$ cat src/rtl/npc_lsu.sv
// -----------------------------------------------------------------------------
// npc_lsu -- multi-cycle load/store unit for the npc core.
//
// Accepts one load or store from the execute stage (valid/ready). It drives a
// word-aligned request with byte mask and lane-shifted store data to a
// variable-latency memory port, and waits for the read data or write ack. It
// then returns the sign/zero-extended load result, or a fault, through a
// valid/ready response channel. Only one access is in flight at a time.
//
// Parameters:
//   XLEN   datapath width, 32 or 64
//   BYTES  byte lanes per word (XLEN/8)
//
// Ports:
//   clk, rst                 clock, synchronous active-high reset
//   req_valid/req_ready      request handshake (ready only while idle)
//   req_store, req_funct3    access kind and RISC-V size/sign encoding
//   req_addr, req_wdata      byte address, right-aligned store data
//   resp_valid/resp_ready    response handshake (valid held until ready)
//   resp_rdata, resp_fault   extended load data (0 for stores/faults), fault
//   mem_req_valid/_ready     bus request handshake
//   mem_wen, mem_addr        write enable, word-aligned address
//   mem_wdata, mem_wmask     lane-shifted store data, byte enables
//   mem_resp_valid, mem_rdata  one-cycle read-data / write-ack pulse
//
// Build option:
//   NPC_LSU_MISALIGN_TRAP_EN  when defined, accesses whose address is not a
//                             multiple of their size fault without touching
//                             the bus. When undefined they are issued with the
//                             truncated mask, and loads see missing upper
//                             bytes as zero.
// -----------------------------------------------------------------------------
module npc_lsu #(
  parameter int XLEN  = 32,
  parameter int BYTES = XLEN / 8
) (
  input  logic             clk,
  input  logic             rst,
  input  logic             req_valid,
  output logic             req_ready,
  input  logic             req_store,
  input  logic [2:0]       req_funct3,
  input  logic [XLEN-1:0]  req_addr,
  input  logic [XLEN-1:0]  req_wdata,
  output logic             resp_valid,
  input  logic             resp_ready,
  output logic [XLEN-1:0]  resp_rdata,
  output logic             resp_fault,
  output logic             mem_req_valid,
  input  logic             mem_req_ready,
  output logic             mem_wen,
  output logic [XLEN-1:0]  mem_addr,
  output logic [XLEN-1:0]  mem_wdata,
  output logic [BYTES-1:0] mem_wmask,
  input  logic             mem_resp_valid,
  input  logic [XLEN-1:0]  mem_rdata
);

  localparam int OFFW = $clog2(BYTES);

  typedef enum logic [1:0] {S_IDLE, S_REQ, S_WAIT, S_RESP} state_t;

  state_t            state_q, state_d;
  logic              store_q, store_d;
  logic              unsigned_q, unsigned_d;
  logic [3:0]        nbytes_q, nbytes_d;
  logic [OFFW-1:0]   offset_q, offset_d;
  logic              resp_fault_q, resp_fault_d;
  logic [XLEN-1:0]   resp_rdata_q, resp_rdata_d;
  logic              mem_wen_q, mem_wen_d;
  logic [XLEN-1:0]   mem_addr_q, mem_addr_d;
  logic [XLEN-1:0]   mem_wdata_q, mem_wdata_d;
  logic [BYTES-1:0]  mem_wmask_q, mem_wmask_d;

  // ---------------------------------------------------------------------------
  // Decode of the incoming request
  // ---------------------------------------------------------------------------
  logic [OFFW-1:0]  in_offset;
  logic [3:0]       in_nbytes;
  logic [BYTES-1:0] in_wmask;
  logic             in_legal;
  logic             in_misaligned;

  assign in_offset = req_addr[OFFW-1:0];
  assign in_nbytes = 4'd1 << req_funct3[1:0];

  always_comb begin
    in_legal = 1'b0;
    if (req_store) begin
      case (req_funct3)
        3'b000, 3'b001, 3'b010: in_legal = 1'b1;
        3'b011:                 in_legal = (XLEN == 64);
        default:                in_legal = 1'b0;
      endcase
    end else begin
      case (req_funct3)
        3'b000, 3'b001, 3'b010, 3'b100, 3'b101: in_legal = 1'b1;
        3'b011, 3'b110:                         in_legal = (XLEN == 64);
        default:                                in_legal = 1'b0;
      endcase
    end
  end

`ifdef NPC_LSU_MISALIGN_TRAP_EN
  // Size is a power of two, so addr mod size is just the low offset bits.
  assign in_misaligned = |(in_offset & OFFW'(in_nbytes - 4'd1));
`else
  assign in_misaligned = 1'b0;
`endif

  // ---------------------------------------------------------------------------
  // Per-lane masks. Lanes past the top of the word simply never match, which
  // gives the truncated store mask for free.
  // ---------------------------------------------------------------------------
  logic [XLEN-1:0]  load_shifted;
  logic [XLEN-1:0]  load_keep;
  logic [BYTES-1:0] load_msb_sel;
  logic [BYTES-1:0] load_byte_msb;
  logic             load_sign;
  logic [XLEN-1:0]  load_ext;

  // Zero-filling shift: bytes missing above the word read as 0.
  assign load_shifted = mem_rdata >> {offset_q, 3'b000};

  genvar gi;
  generate
    for (gi = 0; gi < BYTES; gi++) begin : g_lane
      assign in_wmask[gi]          = (gi >= int'(in_offset)) &&
                                     (gi < int'(in_offset) + int'(in_nbytes));
      assign load_keep[8*gi +: 8]  = {8{gi < int'(nbytes_q)}};
      assign load_msb_sel[gi]      = (gi + 1 == int'(nbytes_q));
      assign load_byte_msb[gi]     = load_shifted[8*gi + 7];
    end
  endgenerate

  // Sign comes from the top bit of the last byte of the access size.
  assign load_sign = ~unsigned_q & (|(load_msb_sel & load_byte_msb));
  assign load_ext  = (load_shifted & load_keep) | (load_sign ? ~load_keep : '0);

  // ---------------------------------------------------------------------------
  // Next-state logic
  // ---------------------------------------------------------------------------
  always_comb begin
    state_d      = state_q;
    store_d      = store_q;
    unsigned_d   = unsigned_q;
    nbytes_d     = nbytes_q;
    offset_d     = offset_q;
    resp_fault_d = resp_fault_q;
    resp_rdata_d = resp_rdata_q;
    mem_wen_d    = mem_wen_q;
    mem_addr_d   = mem_addr_q;
    mem_wdata_d  = mem_wdata_q;
    mem_wmask_d  = mem_wmask_q;

    case (state_q)
      S_IDLE: begin
        if (req_valid) begin
          store_d      = req_store;
          unsigned_d   = req_funct3[2];
          nbytes_d     = in_nbytes;
          offset_d     = in_offset;
          resp_rdata_d = '0;
          if (!in_legal || in_misaligned) begin
            // Fault bypasses the bus entirely.
            resp_fault_d = 1'b1;
            state_d      = S_RESP;
          end else begin
            resp_fault_d = 1'b0;
            mem_wen_d    = req_store;
            mem_addr_d   = {req_addr[XLEN-1:OFFW], {OFFW{1'b0}}};
            mem_wdata_d  = req_wdata << {in_offset, 3'b000};
            mem_wmask_d  = req_store ? in_wmask : '0;
            state_d      = S_REQ;
          end
        end
      end
      S_REQ: begin
        if (mem_req_ready) state_d = S_WAIT;
      end
      S_WAIT: begin
        if (mem_resp_valid) begin
          resp_rdata_d = store_q ? '0 : load_ext;
          state_d      = S_RESP;
        end
      end
      S_RESP: begin
        if (resp_ready) state_d = S_IDLE;
      end
      default: state_d = S_IDLE;
    endcase
  end

  always_ff @(posedge clk) begin
    if (rst) begin
      state_q      <= S_IDLE;
      store_q      <= 1'b0;
      unsigned_q   <= 1'b0;
      nbytes_q     <= 4'd0;
      offset_q     <= '0;
      resp_fault_q <= 1'b0;
      resp_rdata_q <= '0;
      mem_wen_q    <= 1'b0;
      mem_addr_q   <= '0;
      mem_wdata_q  <= '0;
      mem_wmask_q  <= '0;
    end else begin
      state_q      <= state_d;
      store_q      <= store_d;
      unsigned_q   <= unsigned_d;
      nbytes_q     <= nbytes_d;
      offset_q     <= offset_d;
      resp_fault_q <= resp_fault_d;
      resp_rdata_q <= resp_rdata_d;
      mem_wen_q    <= mem_wen_d;
      mem_addr_q   <= mem_addr_d;
      mem_wdata_q  <= mem_wdata_d;
      mem_wmask_q  <= mem_wmask_d;
    end
  end

  // Handshake outputs are pure decodes of the state register.
  assign req_ready     = (state_q == S_IDLE);
  assign mem_req_valid = (state_q == S_REQ);
  assign resp_valid    = (state_q == S_RESP);
  assign resp_rdata    = resp_rdata_q;
  assign resp_fault    = resp_fault_q;
  assign mem_wen       = mem_wen_q;
  assign mem_addr      = mem_addr_q;
  assign mem_wdata     = mem_wdata_q;
  assign mem_wmask     = mem_wmask_q;

endmodule
$ cat config.mk
export PLATFORM = asap7
export DESIGN_NAME = npc_lsu
export DESIGN_NICKNAME = d
export VERILOG_FILES = /design/src/rtl/npc_lsu.sv
export SDC_FILE = /design/constraint.sdc
export NUM_CORES = 1
export LEC_CHECK = 0
export CAP_MARGIN = 25
export CORE_MARGIN = 0.75
export CORE_UTILIZATION = 40
export CORNER = TC
export CTS_BUF_LIST = BUFx16f_ASAP7_75t_R
export DETAILED_ROUTE_END_ITERATION = 10
export DONT_BUFFER_PORTS = 1
export PLACE_DENSITY = 0.61
export SLEW_MARGIN = 40
export SYNTH_ARGS = -nofsm -noshare
export SYNTH_HDL_FRONTEND = slang
export SYNTH_SLANG_ARGS = --single-unit
$ cat constraint.sdc
# times in ps, capacitances in fF
create_clock -name clk -period 325 [get_ports clk]
set_input_delay 32.5 -clock clk [delete_from_list [all_inputs] [get_ports clk]]
set_output_delay 32.5 -clock clk [all_outputs]
set_load 10 [all_outputs]
$ cat asap7_excerpts/config.mk
# Some lines of asap7/config.mk
# The design's config.mk overrides what is set with ?=.
export DONT_USE_CELLS          = *x1p*_ASAP7* *xp*_ASAP7*
export DONT_USE_CELLS          += SDF* ICG*
export MIN_ROUTING_LAYER       ?= M2
export MIN_CLK_ROUTING_LAYER   ?= M4
export MAX_ROUTING_LAYER       ?= M7
$ cat asap7_excerpts/tech.lef
# Some lines of asap7/lef/asap7_tech_1x_201209.lef
LAYER M1
  TYPE ROUTING ;
  DIRECTION VERTICAL ;
  PITCH 0.036 ;
  WIDTH 0.018 ;
END M1
LAYER M2
  TYPE ROUTING ;
  DIRECTION HORIZONTAL ;
  WIDTH 0.018 ;
  PITCH 0.045 0.036 ;
END M2
LAYER M3
  TYPE ROUTING ;
  DIRECTION VERTICAL ;
  PITCH 0.036 ;
  WIDTH 0.018 ;
END M3
LAYER M4
  TYPE ROUTING ;
  DIRECTION HORIZONTAL ;
  PITCH 0.048 ;
  WIDTH 0.024 ;
END M4
LAYER M5
  TYPE ROUTING ;
  DIRECTION VERTICAL ;
  PITCH 0.048 ;
  WIDTH 0.024 ;
END M5
LAYER M6
  TYPE ROUTING ;
  DIRECTION HORIZONTAL ;
  PITCH 0.064 ;
  WIDTH 0.032 ;
END M6
LAYER M7
  TYPE ROUTING ;
  DIRECTION VERTICAL ;
  PITCH 0.064 ;
  WIDTH 0.032 ;
  TYPE ROUTING ;
  DIRECTION VERTICAL ;
END M7
# Some lines of asap7/lef/asap7sc7p5t_28_R_1x_220121a.lef
SITE asap7sc7p5t
  CLASS CORE ;
  SIZE 0.054 BY 0.270 ;
END asap7sc7p5t
$ cat asap7_excerpts/setRC.tcl
# Some lines of asap7/setRC.tcl
# kohm/um and fF/um, for estimates until the routed wires are extracted.
set_layer_rc -layer M2 -resistance 4.62311E-02 -capacitance 1.84542E-01
set_layer_rc -layer M3 -resistance 3.63251E-02 -capacitance 1.53955E-01
set_layer_rc -layer M4 -resistance 2.03083E-02 -capacitance 1.89434E-01
set_layer_rc -layer M5 -resistance 1.93005E-02 -capacitance 1.71593E-01
set_layer_rc -layer M6 -resistance 1.18619E-02 -capacitance 1.76146E-01
set_layer_rc -layer M7 -resistance 1.25311E-02 -capacitance 1.47030E-01
set_wire_rc -signal -resistance 3.23151E-02 -capacitance 1.73323E-01
set_wire_rc -clock -resistance 5.13971E-02 -capacitance 1.44549E-01
$ cat asap7_excerpts/cells.lib
/* An excerpt, not the whole library; the values are those that the flow read. It holds, for a
   selection of cell families, the type with the most instances after synthesis of run 1. It also
   covers part of the worst setup path after layout of run 1. Some of that path's arcs have their
   delay table, in full. Of an arc's conditions, only those that set its delay on the path are kept.
   Further tables are examples, with their first few index points only. Units and nominal
   conditions, the same in each file, are given once. Other cells, attributes and tables are
   omitted. */
/* asap7/lib/NLDM/asap7sc7p5t_INVBUF_RVT_TT_nldm_220122.lib.gz */
library (asap7sc7p5t_INVBUF_RVT_TT_nldm_211120) {
  delay_model : table_lookup;
  capacitive_load_unit (1,ff);
  leakage_power_unit : "1pW";
  time_unit : "1ps";
  voltage_unit : "1V";
  input_threshold_pct_fall : 50;
  input_threshold_pct_rise : 50;
  nom_temperature : 25;
  nom_voltage : 0.7;
  output_threshold_pct_fall : 50;
  output_threshold_pct_rise : 50;
  slew_lower_threshold_pct_fall : 10;
  slew_lower_threshold_pct_rise : 10;
  slew_upper_threshold_pct_fall : 90;
  slew_upper_threshold_pct_rise : 90;
  operating_conditions (PVT_0P7V_25C) {
    process : 1;
    temperature : 25;
    voltage : 0.7;
  }
  lu_table_template (delay_template_7x7_x1) {
    variable_1 : input_net_transition;
    variable_2 : total_output_net_capacitance;
  }
  cell (BUFx3_ASAP7_75t_R) {
    area : 0.08748;
    pin (Y) {
      direction : output;
      function : "A";
      max_capacitance : 92.16;
      timing () {
        related_pin : "A";
        timing_sense : positive_unate;
        timing_type : combinational;
        cell_fall (delay_template_7x7_x1) {
          index_1 ("5, 10, 20, 40, 80, 160, 320");
          index_2 ("1.44, 2.88, 5.76, 11.52, 23.04, 46.08, 92.16");
          values ( \
            "16.6395, 18.8667, 22.6254, 29.2754, 41.9648, 67.0208, 116.975", \
            "18.3329, 20.5664, 24.3236, 30.9962, 43.6936, 68.7655, 118.733", \
            "22.0225, 24.2364, 27.9728, 34.4761, 47.1618, 72.2073, 122.171", \
            "28.2286, 30.5576, 34.4179, 41.1153, 53.6814, 78.6843, 128.637", \
            "36.802, 39.3076, 43.3931, 50.3196, 63.009, 88.0221, 137.98", \
            "48.5232, 51.374, 55.7983, 62.9923, 75.8811, 100.929, 150.946", \
            "64.3952, 67.6884, 72.6856, 80.5673, 93.6845, 118.575, 168.232" \
          );
        }
      }
    }
    pin (A) {
      direction : input;
      capacitance : 0.62959;
    }
  }
  cell (INVx1_ASAP7_75t_R) {
    area : 0.04374;
    leakage_power () {
      value : 51.1588;
    }
    pin (Y) {
      direction : output;
      function : "!A";
      max_capacitance : 46.08;
    }
    pin (A) {
      direction : input;
      capacitance : 0.619928;
    }
  }
}
/* asap7/lib/NLDM/asap7sc7p5t_OA_RVT_TT_nldm_211120.lib.gz */
library (asap7sc7p5t_OA_RVT_TT_nldm_211120) {
  lu_table_template (delay_template_7x7_x1) {
    variable_1 : input_net_transition;
    variable_2 : total_output_net_capacitance;
  }
  power_lut_template (power_template_7x7_x1) {
    variable_1 : input_transition_time;
    variable_2 : total_output_net_capacitance;
  }
  cell (OA211x2_ASAP7_75t_R) {
    area : 0.11664;
    leakage_power () {
      value : 158.446;
    }
    pin (Y) {
      direction : output;
      function : "(A1 * B * C) + (A2 * B * C)";
      max_capacitance : 92.16;
      timing () {
        related_pin : "C";
        timing_sense : positive_unate;
        timing_type : combinational;
        when : "(A1 * A2 * B)";
        cell_fall (delay_template_7x7_x1) {
          index_1 ("5, 10, 20, 40, 80, 160, 320");
          index_2 ("1.44, 2.88, 5.76, 11.52, 23.04, 46.08, 92.16");
          values ( \
            "37.0058, 41.0607, 47.5157, 58.1901, 77.7215, 115.512, 190.652", \
            "38.6479, 42.7264, 49.1665, 59.8445, 79.4002, 117.215, 192.336", \
            "42.104, 46.1781, 52.5883, 63.3702, 82.926, 120.724, 195.861", \
            "49.774, 53.8421, 60.2916, 71.0875, 90.6308, 128.458, 203.58", \
            "64.0913, 68.2256, 74.6866, 85.4773, 104.973, 142.811, 217.838", \
            "86.499, 91.0953, 98.195, 109.334, 129.061, 166.855, 241.953", \
            "118.42, 123.889, 131.769, 143.737, 163.894, 201.632, 276.585" \
          );
        }
      }
      internal_power () {
        related_pin : "C";
        when : "(!A1 * A2 * B)";
        rise_power (power_template_7x7_x1) {
          index_1 ("5, 10");
          index_2 ("1.44, 2.88");
          values ( \
            "0.182451, 0.188444", \
            "0.18054, 0.186668" \
          );
        }
      }
    }
    pin (A1) {
      direction : input;
      capacitance : 0.488092;
    }
    pin (A2) {
      direction : input;
      capacitance : 0.516908;
    }
    pin (B) {
      direction : input;
      capacitance : 0.393812;
    }
    pin (C) {
      direction : input;
      capacitance : 0.404454;
    }
  }
}
/* asap7/lib/NLDM/asap7sc7p5t_SEQ_RVT_TT_nldm_220123.lib */
library (asap7sc7p5t_SEQ_RVT_TT_nldm_220123) {
  power_lut_template (passive_power_template_7x1) {
    variable_1 : input_transition_time;
  }
  cell (DFFHQNx1_ASAP7_75t_R) {
    area : 0.2916;
    leakage_power () {
      value : 229.737;
    }
    pin (QN) {
      direction : output;
      function : "IQN";
      max_capacitance : 46.08;
    }
    pin (CLK) {
      direction : input;
      capacitance : 0.474736;
      internal_power () {
        when : "(!D * !QN)";
        fall_power (passive_power_template_7x1) {
          index_1 ("5, 10, 20");
          values ( \
            "0.573837, 0.570405, 0.564506" \
          );
        }
      }
    }
    pin (D) {
      direction : input;
      capacitance : 0.558822;
    }
    ff (IQN,IQNN) {
      clocked_on : "CLK";
      next_state : "!D";
    }
  }
}
/* asap7/lib/NLDM/asap7sc7p5t_SIMPLE_RVT_TT_nldm_211120.lib.gz */
library (asap7sc7p5t_SIMPLE_RVT_TT_nldm_211120) {
  lu_table_template (delay_template_7x7_x1) {
    variable_1 : input_net_transition;
    variable_2 : total_output_net_capacitance;
  }
  cell (AND3x4_ASAP7_75t_R) {
    area : 0.20412;
    pin (Y) {
      direction : output;
      function : "(A * B * C)";
      max_capacitance : 184.32;
      timing () {
        related_pin : "A";
        timing_sense : positive_unate;
        timing_type : combinational;
        cell_fall (delay_template_7x7_x1) {
          index_1 ("5, 10, 20, 40, 80, 160, 320");
          index_2 ("2.88, 5.76, 11.52, 23.04, 46.08, 92.16, 184.32");
          values ( \
            "23.5001, 26.9339, 32.608, 42.6343, 61.7237, 99.4368, 174.695", \
            "25.1354, 28.5694, 34.2458, 44.2772, 63.3605, 101.089, 176.332", \
            "28.7844, 32.2055, 37.8876, 47.9274, 67.0265, 104.74, 179.98", \
            "35.8432, 39.2491, 44.9579, 55.0213, 73.9227, 111.416, 186.685", \
            "46.4386, 50.1517, 56.1807, 66.2973, 85.4575, 123.141, 198.363", \
            "61.3956, 65.6504, 72.0389, 82.6304, 101.864, 139.536, 214.574", \
            "82.5876, 87.323, 94.4472, 105.552, 125.214, 162.868, 238.078" \
          );
        }
      }
    }
    pin (A) {
      direction : input;
      capacitance : 0.994911;
    }
    pin (B) {
      direction : input;
      capacitance : 0.952843;
    }
    pin (C) {
      direction : input;
      capacitance : 0.984791;
    }
  }
}
Word level (Yosys, flattened, before mapping). Index checks and enable logic that the tools add are counted.

Register bits: 110. Bits of input ports: 106. Output and inout port bits: 105. Word-level logic and storage cells: 76.

Add/sub/neg operators: 1. Order comparisons: 11. Eq/ne operators: 15. Shifts and indexed selects: 3. Mux-type cells: 16. Bitwise gates (word level): 6. Reductions and logical operators: 13.

Operators by type and width (number): 32-bit 2-to-1 mux (4); 32-bit case mux with 2 select lines (1); 32-bit AND (1); 1-bit by 32-bit less-than comparator with 1-bit output, first input constant (1); 2-bit by 32-bit less-than comparator with 1-bit output, first input constant (1); 3-bit by 32-bit less-than comparator with 1-bit output, first input constant (1); 32-bit inverter (1); 32-bit OR (1); 32-bit by 5-bit << shifter with 32-bit output (1); 32-bit by 5-bit >> shifter with 32-bit output (1); 2-bit 2-to-1 mux (5); 3-bit by 4-bit == test with 1-bit output, first input constant (2); 1-bit by 4-bit less-than comparator with 1-bit output, first input constant (2); 2-bit by 4-bit less-than comparator with 1-bit output, first input constant (2); 2-bit case mux with 4 select lines (1); 3-bit == test, second input constant (2); 3-bit AND reduction (2); 2-bit by 4-bit adder with 5-bit output (1); 2-bit by 5-bit less-than comparator with 1-bit output, first input constant (1); 5-bit OR reduction (1); 4-bit AND (1); 2-bit == test, second input constant (2); 2-bit by 4-bit == test with 1-bit output, first input constant (1); 4-bit == test, first input constant (1); other kinds (20) (28).

Longest topological paths before layout. Gate-level depths: netlist of run 1.

Word-level depth: 9. Mapped depth: 8. Mapped depth without buffers: 5.

Least setup slack after synthesis of run 1. Ideal clock, no wire load.

Path type: flip-flop to flip-flop. Start point: reg state_q[1]. End point: reg resp_rdata_q[24] (netlist: resp_rdata[24]). Library setup time: 19.7 ps. Data arrival time: 233.2 ps. Required time: 305.3 ps. Path slack: 72.0 ps. Stages on the path, launching flop included: 9. Path buffers: 3. Period minus slack after synthesis: 253.0 ps. Path through: DFFHQNx1 BUFx6f INVx1 AO21x1 BUFx3 NAND2x2 BUFx2 AO22x1 OA31x2.

Longest elaborated chain between the ends: 3. Elaborated cells on any way between the ends: 7. Those cells by class: 3 x eq/ne; 1 x mux; 3 x reduce/logical.

Ends and longest elaborated chain: from (decl) (RTL line 63) `state_t state_q, state_d;`; from (signal assigned) (RTL line 208) `state_q <= state_d;`; 2-bit == test or 2-bit zero test (tied branches) (RTL line 156) `case (state_q)`; 2-bit != test (no source line) or 2-bit nonzero test (tied branches); 3-bit AND reduction (no source line); to (signal assigned) (RTL line 214) `resp_rdata_q <= resp_rdata_d;`; to (decl) (RTL line 69) `logic [XLEN-1:0] resp_rdata_q, resp_rdata_d;`.

Several ways; a longest one is shown, not always the timed one. A chain may end at the register's enable or synchronous reset.

Worst setup path in the final report of run 1.
Start point: reg state_q[0]. End point: reg mem_wdata_q[29] (netlist: mem_wdata[29]).

Longest elaborated chain between the ends: 2.

Ends and longest elaborated chain: 2-bit zero test (RTL line 156); 3-bit AND reduction (no source line); to (signal assigned) (RTL line 217) `mem_wdata_q <= mem_wdata_d;`; to (decl) (RTL line 72) `logic [XLEN-1:0] mem_wdata_q, mem_wdata_d;`.

No other way between the ends.

Cells and area after synthesis of run 1, for the excerpt's cell types.
Cells by type: INVx1 (number 119, area of all instances 5.205 um^2); DFFHQNx1 (number 110, area of all instances 32.076 um^2); OA211x2 (number 76, area of all instances 8.865 um^2); BUFx3 (number 10, area of all instances 0.875 um^2); AND3x4 (number 1, area of all instances 0.204 um^2); types not in the excerpt (30) (number 396, area of all instances 40.795 um^2); all cells (number 712, area of all instances 88.019 um^2).

Cell delays on the worst setup path of the routed design of run 1. With extracted wires. A load is pins plus wire; the timer also models wire resistance, so a delay can differ from the table's value at that load.

Path type: flip-flop to flip-flop. Clock arrival at the launching flip-flop: 48.6 ps.

Arcs: DFFHQNx1 (pins CLK->QN, transitions rise->fall, wire delay to the input 0.0 ps, input slew 14.2 ps, fanout 3, load capacitance 2.24 fF, arc delay 58.3 ps, output arrival 106.9 ps); BUFx3 (pins A->Y, transitions fall->fall, wire delay to the input 0.1 ps, input slew 31.1 ps, fanout 9, load capacitance 8.42 fF, arc delay 34.1 ps, output arrival 141.1 ps); AND3x4 (pins A->Y, transitions fall->fall, wire delay to the input 1.0 ps, input slew 25.3 ps, fanout 20, load capacitance 17.43 fF, arc delay 42.9 ps, output arrival 185.0 ps); AND2x4 (pins B->Y, transitions fall->fall, wire delay to the input 3.9 ps, input slew 41.5 ps, fanout 48, load capacitance 32.82 fF, arc delay 43.3 ps, output arrival 232.1 ps); OA211x2 (pins C->Y, transitions fall->fall, wire delay to the input 10.8 ps, input slew 77.7 ps, fanout 1, load capacitance 0.96 fF, arc delay 61.9 ps, output arrival 304.8 ps); AOI211x1 (pins B->Y, transitions fall->rise, wire delay to the input 0.1 ps, input slew 14.9 ps, fanout 1, load capacitance 0.61 fF, arc delay 14.7 ps, output arrival 319.6 ps).

Data arrival time: 319.7 ps. Required time: 356.4 ps. Path slack: 36.8 ps.

==> results of run 1 <==
final timing paths:
kind,start,endpoint,slack (ps)
worst min register to register,mem_wdata[12]$_SDFFE_PP0P_,mem_wdata[12]$_SDFFE_PP0P_,53
worst max register to register,state_q[0]$_SDFFE_PP0P_,mem_wdata[29]$_SDFFE_PP0P_,37
worst min-delay path,req_wdata[10],mem_wdata[10]$_SDFFE_PP0P_,4
worst max-delay path,state_q[0]$_SDFFE_PP0P_,mem_wdata[29]$_SDFFE_PP0P_,37
what timing repair did:
action | CTS | global route
setup buffers | 0 | 0
hold buffers | 18 | 0
endpoints found under the hold margin | 29 | 0
layout make-up:
class                      count  area [um^2]  share of cell area
multi-input combinational    419         45.5               0.488
sequential                   110         32.1               0.345
inverter                     122         5.39              0.0579
clock buffer                  11         3.53              0.0379
tap                          108         3.15              0.0338
timing repair buffer          33         2.74              0.0294
clock inverter                 5        0.642             0.00689
tie                            2       0.0875            0.000940
cells in the mapped netlist, types with 9 or more instances:
library cell  count
AND3x1           10
OA21x2           22
AOI21x1          17
NAND2x1          18
AND2x2           61
DFFHQNx1        110
BUFx3            10
AO21x1           58
OR3x1            35
OA211x2          76
INVx1           119
BUFx2            42
OAI21x1          19
OAI22x1           9
AO22x1           34
worst max-delay path, cell delays in order, from the launching register on:
cell and delay [ps]:
DFFHQNx1 58, BUFx3 34, AND3x4 43, AND2x4 43, OA211x2 62, AOI211x1 15
cell families (layout without fill, tap and decap cells):
| group | count (synthesis) | after routing |
|---|---|---|
| flops | 110 | 110 |
| other cells | 1 | 2 |
| simple gates | 153 | 153 |
| compound gates | 266 | 266 |
| buf+inv | 182 | 171 |
power by group:
part | total (mW) | switching, mW | internal (mW)
Sequential | 0.456 | 0.0129 | 0.443
Combinational | 0.301 | 0.203 | 0.0976
Clock | 0.408 | 0.168 | 0.240
Total | 1.16 | 0.385 | 0.780
stage by stage:
stage / hold WS (ps) / std cells / total power, mW
2_1_floorplan: 42.8 / 713 / 0.754
3_3_place_gp: 35.4 / 776 / 0.758
3_5_place_dp: 36.5 / 776 / 0.762
4_1_cts: 0.357 / 810 / 1.17
5_1_grt: 0.988 / 810 / 1.19
6_report: 4.06 / 810 / 1.16
sequential cells by signal, summed over array words and instances, names as in the netlist:
| register | cells |
|---|---|
| mem_wdata | 32 |
| resp_fault | 1 |
| mem_wmask | 4 |
| state_q | 2 |
| nbytes_q | 4 |
| offset_q | 2 |
| mem_wen | 1 |
| unsigned_q | 1 |
| store_q | 1 |
| mem_addr | 30 |
| resp_rdata | 32 |
per-layer routing:
| layer | part of all wire | wire length [um] |
|---|---|---|
| M2 | 0.34 | 742 |
| M3 | 0.45 | 977 |
| M4 | 0.14 | 306 |
| M6 | 0 | 0 |
| M7 | 0 | 0 |
| M5 | 0.063 | 137 |
==> flow_metrics.py, run 1 <==
metrics = {
    "synthesis": {
        "synth-xor-area-share": 0,
        "synth.yosys.seq_area_share": 0.364,
        "ys.flop_type": "DFFHQNx1",
        "synth_comb_area_leader": "compound AO/OA/AOI/OAI gates",
        "syn_avg_cell_area_um2": 0.124,
        "syn-cell-area_um2": 88.0,
        "synth_compound_area_frac": 0.357,
        "yosysTopAreaCell": "DFFHQNx1",
        "synth_fa_ha_area_frac": 0,
        "synth_seq_cells": 110,
        "synth_top_cell_area_share": 0.364,
        "syn_inst": 712,
        "yosysWarningCount": 1,
        "synth-simple-area-share": 0.160,
        "synth.distinct_cells": 35,
        "synth_area_leaders": "DFFHQNx1 (36%), OA211x2 (10%), AND2x2 (6.1%), INVx1 (5.9%), AO21x1 (5.8%)",
        "synthArstFlopShare": 0,
    },
    "hold_path": {
        "hold_path.class": "input port to flip-flop",
        "hold_depth": 3,
    },
    "sta": {
        "layout_min_cycle_time_ps": 288,
        "setup_ws_ps": 36.8,
        "final.setup.tns_ps": 0,
        "rsz0062_at_grt": "false",
        "max_slew.worst_pin.slew_ps": 143,
        "fin_skew_ps": 4.28,
        "slew_headroom": 0.554,
        "finalSetupViolations": 0,
        "finalHoldViolCount": 0,
        "post-route-period-util": 0.887,
        "maxSlewViolCount": 0,
        "fmax_mhz": 3470,
    },
    "power_and_ir_drop": {
        "p_leak_nw": 81.6,
        "p_per_area_nw_per_um2": 12500,
        "ir_worst_vdd_uv": 3990,
    },
    "status": {
        "outcome": "finished clean",
    },
    "layout": {
        "insertedDiodeCount": 0,
        "final_util": 0.432,
        "nNetsFinal": 803,
        "fin_area_um2": 93.1,
        "final_common_cell": "INVx1",
        "fillCellCount": 1061,
        "area_delta_synth_final_pct": 5.77,
        "drive_gt1_frac": 0.339,
        "final_cell_mix": "INVx1 (118), DFFHQNx1 (110), OA211x2 (76)",
    },
    "grt": {
        "grt_max_degree": 49,
        "grt_overflow": 0,
        "gr-usage-all-layers": 0.0958,
        "use_m4": 0.0534,
        "grt_pass1_vias": 6031,
        "grt_pass1_wl_mm": 3.20,
        "top_usage_layer": "M2",
        "use_m3": 0.183,
        "use_m2": 0.194,
    },
    "worst_setup_path": {
        "path_class": "flip-flop to flip-flop",
        "reg2reg_depth": 5,
        "path_max_fanout": 48,
        "crit_required_ps": 356,
        "cp.arrival_ps": 320,
        "endpoint_kind": "flip-flop",
        "cp-start-kind": "flip-flop",
    },
    "cts": {
        "cts_buffers": 9,
        "cts_resized": 0,
        "clock_latency_ps": 49,
        "cts_sinks": 110,
        "cts_root_buffer": "BUFx16f",
        "cts_buffer_depth": 2,
        "htreeDepth": 3,
        "cts.clk_slew.worst_paths_ps": 15,
        "tritoncts": "built",
    },
    "die": {
        "die-area_um2": 267,
        "rows": 54,
        "boundaryPins": 211,
        "core-area_um2": 216,
        "start_util": 0.408,
        "die_height_um": 16.3,
        "die_w_um": 16.3,
    },
    "placement": {
        "gp_congestion": 0.558,
        "place_ws_ps": 39.7,
        "dpl_cell_area_um2": 87.6,
        "dpl.hpwl_mm": 1.57,
        "portBuffers": 0,
    },
    "detailed_routing": {
        "dr_total_vias": 6446,
        "via_per_inst": 7.96,
        "routedWlPerCell_um": 2.67,
        "first_iter_violations": 135,
        "totalWireLength_mm": 2.16,
        "drc": 0,
        "firstDrtPassIters": 4,
        "postRouteAntennaNets": 0,
    },
    "job": {
        "max_cap_violations": 0,
    },
}
Note: power is estimated with default switching activity, not from simulation.
==> run 2, diff against run 1 <==
- clock period: 325 -> 305 ps (I/O delays scaled with it)
==> flow_metrics.py, run 2 (synthesis gave the netlist of run 1 again) <==
metrics = {
    "sta": {
        "final.setup.tns_ps": 0,
        "finalSetupViolations": 0,
        "finalHoldViolCount": 0,
        "fin_hold_ws_ps": 2.20,
        "max_slew.worst_pin.slew_ps": 138,
        "post-route-period-util": 0.889,
        "fmax_mhz": 3690,
        "maxSlewViolCount": 0,
        "rsz0062_at_grt": "false",
        "fin_skew_ps": 4.00,
        "slew_headroom": 0.568,
        "layout_min_cycle_time_ps": 271,
    },
    "layout": {
        "fin_area_um2": 94.7,
        "insertedDiodeCount": 0,
        "area_delta_synth_final_pct": 7.57,
        "multiInputGateArea_um2": 45.5,
        "final_util": 0.439,
        "final_cells": 837,
        "final_common_cell": "INVx1",
        "register_area_um2": 32.1,
        "fillCellCount": 1072,
        "final_cell_mix": "INVx1 (121), DFFHQNx1 (110), OA211x2 (76)",
        "drive_gt1_frac": 0.359,
        "nNetsFinal": 830,
    },
    "hold_path": {
        "min-delay-start": "req_wdata[2]",
        "hold_depth": 2,
        "hold_path.class": "input port to flip-flop",
        "hold_end": "mem_wdata[18]$_SDFFE_PP0P_",
    },
    "power_and_ir_drop": {
        "p_per_area_nw_per_um2": 12700,
        "ir_worst_vdd_uv": 4610,
        "p_leak_nw": 85.3,
    },
    "worst_setup_path": {
        "path_max_fanout": 33,
        "reg2reg_to": "resp_rdata[16]$_SDFFE_PP0P_",
        "path_class": "flip-flop to flip-flop",
        "r2r_start": "state_q[0]$_SDFFE_PP0P_",
        "endpoint_kind": "flip-flop",
        "reg2reg_depth": 4,
        "reg2reg_setup_slack_ps": 34,
        "cp.arrival_ps": 306,
        "cp-start-kind": "flip-flop",
        "crit_required_ps": 340,
    },
    "cts": {
        "post-cts-setup-buffers": 0,
        "tritoncts": "built",
        "clock_latency_ps": 48,
        "cts_resized": 0,
        "cts_buffer_depth": 2,
        "htreeDepth": 3,
        "cts_root_buffer": "BUFx16f",
        "cts.clk_slew.worst_paths_ps": 14,
        "cts_hold_buffers": 20,
        "cts_sinks": 110,
        "cts_buffers": 9,
    },
    "die": {
        "rows": 54,
        "die-area_um2": 267,
        "start_util": 0.408,
        "die_height_um": 16.3,
        "boundaryPins": 211,
        "die_w_um": 16.3,
        "core-area_um2": 216,
    },
    "detailed_routing": {
        "postRouteAntennaNets": 0,
        "routedWlPerCell_um": 2.58,
        "top_layer": "M5",
        "wl_m2_um": 792,
        "first_iter_violations": 164,
        "via_per_inst": 7.98,
        "firstDrtPassIters": 4,
        "dr_total_vias": 6680,
        "totalWireLength_mm": 2.16,
        "drc": 0,
        "wl_m3_um": 958,
        "dr_wl_m4_um": 287,
    },
    "grt": {
        "gr-usage-all-layers": 0.0958,
        "grt_pass1_vias": 6124,
        "grt_max_degree": 49,
        "grt_pass1_wl_mm": 3.22,
        "grt_overflow": 0,
    },
    "placement": {
        "dp_cells": 801,
        "dpl_cell_area_um2": 89.7,
        "gp_congestion": 0.544,
        "portBuffers": 0,
        "dpl.hpwl_mm": 1.57,
    },
    "status": {
        "outcome": "finished clean",
    },
    "job": {
        "max_cap_violations": 0,
    },
}
==> run 2: power breakdown <==
| part | total [mW] | switching [mW] | internal (mW) |
|---|---|---|---|
| clock | 0.395 | 0.165 | 0.230 |
| sequential | 0.487 | 0.0145 | 0.472 |
| combinational | 0.323 | 0.216 | 0.107 |
| total | 1.20 | 0.395 | 0.809 |
==> run 2: layer usage <==
metal / vias up / GRT usage
M7: - / 0
M6: 0 / 0
M5: 0 / 0.0342
M4: 127 / 0.0442
M3: 545 / 0.180
M2: 3537 / 0.213
M1: 2471 / -
==> run 2: how the worst max path moves through the flow <==
stage / startpoint / end / slack (ps) / cells after the start
after global routing: state_q[0]$_SDFFE_PP0P_ / resp_rdata[12]$_SDFFE_PP0P_ / 22 / 5
after detailed placement: state_q[0]$_SDFFE_PP0P_ / resp_rdata[30]$_SDFFE_PP0P_ / 33 / 5
after global placement: state_q[0]$_SDFFE_PP0P_ / resp_rdata[30]$_SDFFE_PP0P_ / 39 / 5
after CTS: state_q[0]$_SDFFE_PP0P_ / resp_rdata[30]$_SDFFE_PP0P_ / 33 / 5
final: state_q[0]$_SDFFE_PP0P_ / resp_rdata[16]$_SDFFE_PP0P_ / 34 / 4
after floorplan: state_q[1]$_SDFFE_PP0P_ / resp_rdata[24]$_SDFFE_PP0P_ / 52 / 8
==> run 2: area by class of cell <==
class	count	share of cell area
Clock buffer	10	0.0339
Timing Repair Buffer	60	0.0524
Tap cell	108	0.0333
Inverter	122	0.0570
Multi-Input combinational cell	419	0.480
Clock inverter	6	0.00354
Tie cell	2	0.000924
Sequential cell	110	0.339
==> run 2: per-stage QoR <==
step	total power [mW]	setup WS, ps
after CTS	1.21	33.0
after detailed placement	0.814	33.0
final	1.20	33.8
after global placement	0.811	39.5
after floorplan	0.804	52.0
after global routing	1.23	22.2
==> run 2: critical path: stages, from the launching register on <==
cell and delay (ps):
DFFHQNx1 80, BUFx3 43, NAND2x2 52, AO22x1 44, OA211x2 26
==> run 3, diff against run 2 <==
- CORE_UTILIZATION: 40 -> 45
- CTS_CLUSTER_DIAMETER: not set -> 40
- PLACE_DENSITY: 0.61 -> 0.66
==> flow_metrics.py, run 3 (synthesis gave the netlist of run 1 again) <==
metrics = {
    "power_and_ir_drop": {
        "ir_worst_vdd_uv": 4700,
        "switchingPower_mw": 0.425,
        "clockPowerShare": 0.339,
        "p_per_area_nw_per_um2": 12800,
        "switching_share": 0.346,
        "p_leak_nw": 86.6,
        "power.total_mw": 1.23,
        "seq_power_share": 0.395,
        "p_int_mw": 0.803,
        "pwr-share-comb": 0.266,
    },
    "sta": {
        "fmax_mhz": 3580,
        "fin_hold_ws_ps": 2.85,
        "max_slew.worst_pin.slew_ps": 146,
        "slew_headroom": 0.544,
        "finalSetupViolations": 0,
        "final.setup.tns_ps": 0,
        "rsz0062_at_grt": "false",
        "layout_min_cycle_time_ps": 279,
        "post-route-period-util": 0.915,
        "maxSlewViolCount": 0,
        "fin_skew_ps": 4.48,
        "finalHoldViolCount": 0,
    },
    "cts": {
        "htreeDepth": 3,
        "cts.clk_slew.worst_paths_ps": 14,
        "tritoncts": "built",
        "cts_root_buffer": "BUFx16f",
        "cts_sinks": 110,
        "cts_buffer_depth": 2,
        "clock_latency_ps": 49,
        "cts_buffers": 9,
        "cts_resized": 0,
    },
    "layout": {
        "nNetsFinal": 841,
        "area_delta_synth_final_pct": 9.34,
        "register_area_um2": 32.1,
        "final_cell_mix": "INVx1 (118), DFFHQNx1 (110), OA211x2 (76)",
        "final_common_cell": "INVx1",
        "insertedDiodeCount": 0,
        "drive_gt1_frac": 0.373,
        "multiInputGateArea_um2": 45.5,
        "fillCellCount": 967,
    },
    "placement": {
        "portBuffers": 0,
        "gp_congestion": 0.587,
        "dpl.hpwl_mm": 1.55,
    },
    "die": {
        "core-area_um2": 192,
        "die_height_um": 15.5,
        "start_util": 0.459,
        "die-area_um2": 240,
        "die_w_um": 15.5,
        "rows": 51,
        "boundaryPins": 211,
    },
    "worst_setup_path": {
        "crit_required_ps": 340,
        "cp-start-kind": "flip-flop",
        "cp.arrival_ps": 315,
        "path_class": "flip-flop to flip-flop",
        "endpoint_kind": "flip-flop",
        "path_max_fanout": 41,
    },
    "grt": {
        "grt_max_degree": 42,
        "gr-usage-all-layers": 0.105,
        "grt_overflow": 0,
        "grt_pass1_vias": 6261,
        "grt_pass1_wl_mm": 3.24,
    },
    "detailed_routing": {
        "dr_total_vias": 6673,
        "postRouteAntennaNets": 0,
        "first_iter_violations": 180,
        "firstDrtPassIters": 4,
        "via_per_inst": 7.93,
        "drc": 0,
        "totalWireLength_mm": 2.13,
        "routedWlPerCell_um": 2.53,
    },
    "hold_path": {
        "hold_path.class": "input port to flip-flop",
    },
    "job": {
        "max_cap_violations": 0,
    },
    "status": {
        "outcome": "finished clean",
    },
}
## run 3: changes by cell type in the layout (fill, tap and decap cells not counted), moves of 2 or more
cell	delta
INVx1	-3
CKINVDCx6p67	+2
BUFx2	+8
BUFx3	+3
## run 3: worst paths after layout
kind / start / endpoint / slack [ps] / cells past startpoint
setup / recovery: state_q[1]$_SDFFE_PP0P_ / mem_addr[7]$_SDFFE_PP0P_ / 26 / 5
hold / removal: req_wdata[3] / mem_wdata[3]$_SDFFE_PP0P_ / 3 / 3
setup reg to reg: state_q[1]$_SDFFE_PP0P_ / mem_addr[7]$_SDFFE_PP0P_ / 26 / 5
hold reg to reg: mem_wen$_SDFFE_PP0P_ / mem_wen$_SDFFE_PP0P_ / 52 / 1
## run 3: power by group through the flow
| stage | registers, mW | logic (mW) | clock network, mW |
|---|---|---|---|
| 3_5_place_dp | 0.498 | 0.316 | 0 |
| 4_1_cts | 0.486 | 0.326 | 0.420 |
| 6_report | 0.485 | 0.327 | 0.416 |
| 3_3_place_gp | 0.498 | 0.313 | 0 |
| 2_1_floorplan | 0.495 | 0.308 | 0 |
| 5_1_grt | 0.485 | 0.339 | 0.431 |
## run 3: area by class of cell
class / instances / share of cell area
sequential: 110 / 0.333
tie: 2 / 0.000909
clock buffer: 9 / 0.0300
multi-input combinational: 419 / 0.473
tap: 102 / 0.0309
timing repair buffer: 71 / 0.0603
inverter: 122 / 0.0561
clock inverter: 7 / 0.0161
## run 3: stage by stage
step	utilization	setup slack [ps]	instance area (um^2)	instances
4_1_cts	0.500	38.9	95.9	837
6_report	0.502	25.9	96.2	842
5_1_grt	0.502	20.1	96.2	842
2_1_floorplan	-	52.0	88.1	713
3_3_place_gp	0.468	39.0	89.8	798
3_5_place_dp	0.468	36.3	89.8	798
## run 3: critical path: stages, from the launching register on
cell,delay (ps)
DFFHQNx1,64
BUFx3,32
AND3x4,38
AND2x4,41
BUFx3,40
OA211x2,28
## run 3: layer usage
metal	vias to the layer above	track usage	routed length [um]
M7	-	0	0
M6	0	0	0
M5	2	0.0384	120
M4	130	0.0546	293
M3	505	0.204	979
M2	3543	0.219	738
M1	2493	-	-
## run 3: timing repair
item | in CTS | in global routing
setup buffers | 0 | 0
hold endpoints to repair | 40 | 7
setup endpoints to repair | 0 | 0
hold buffers | 23 | 5
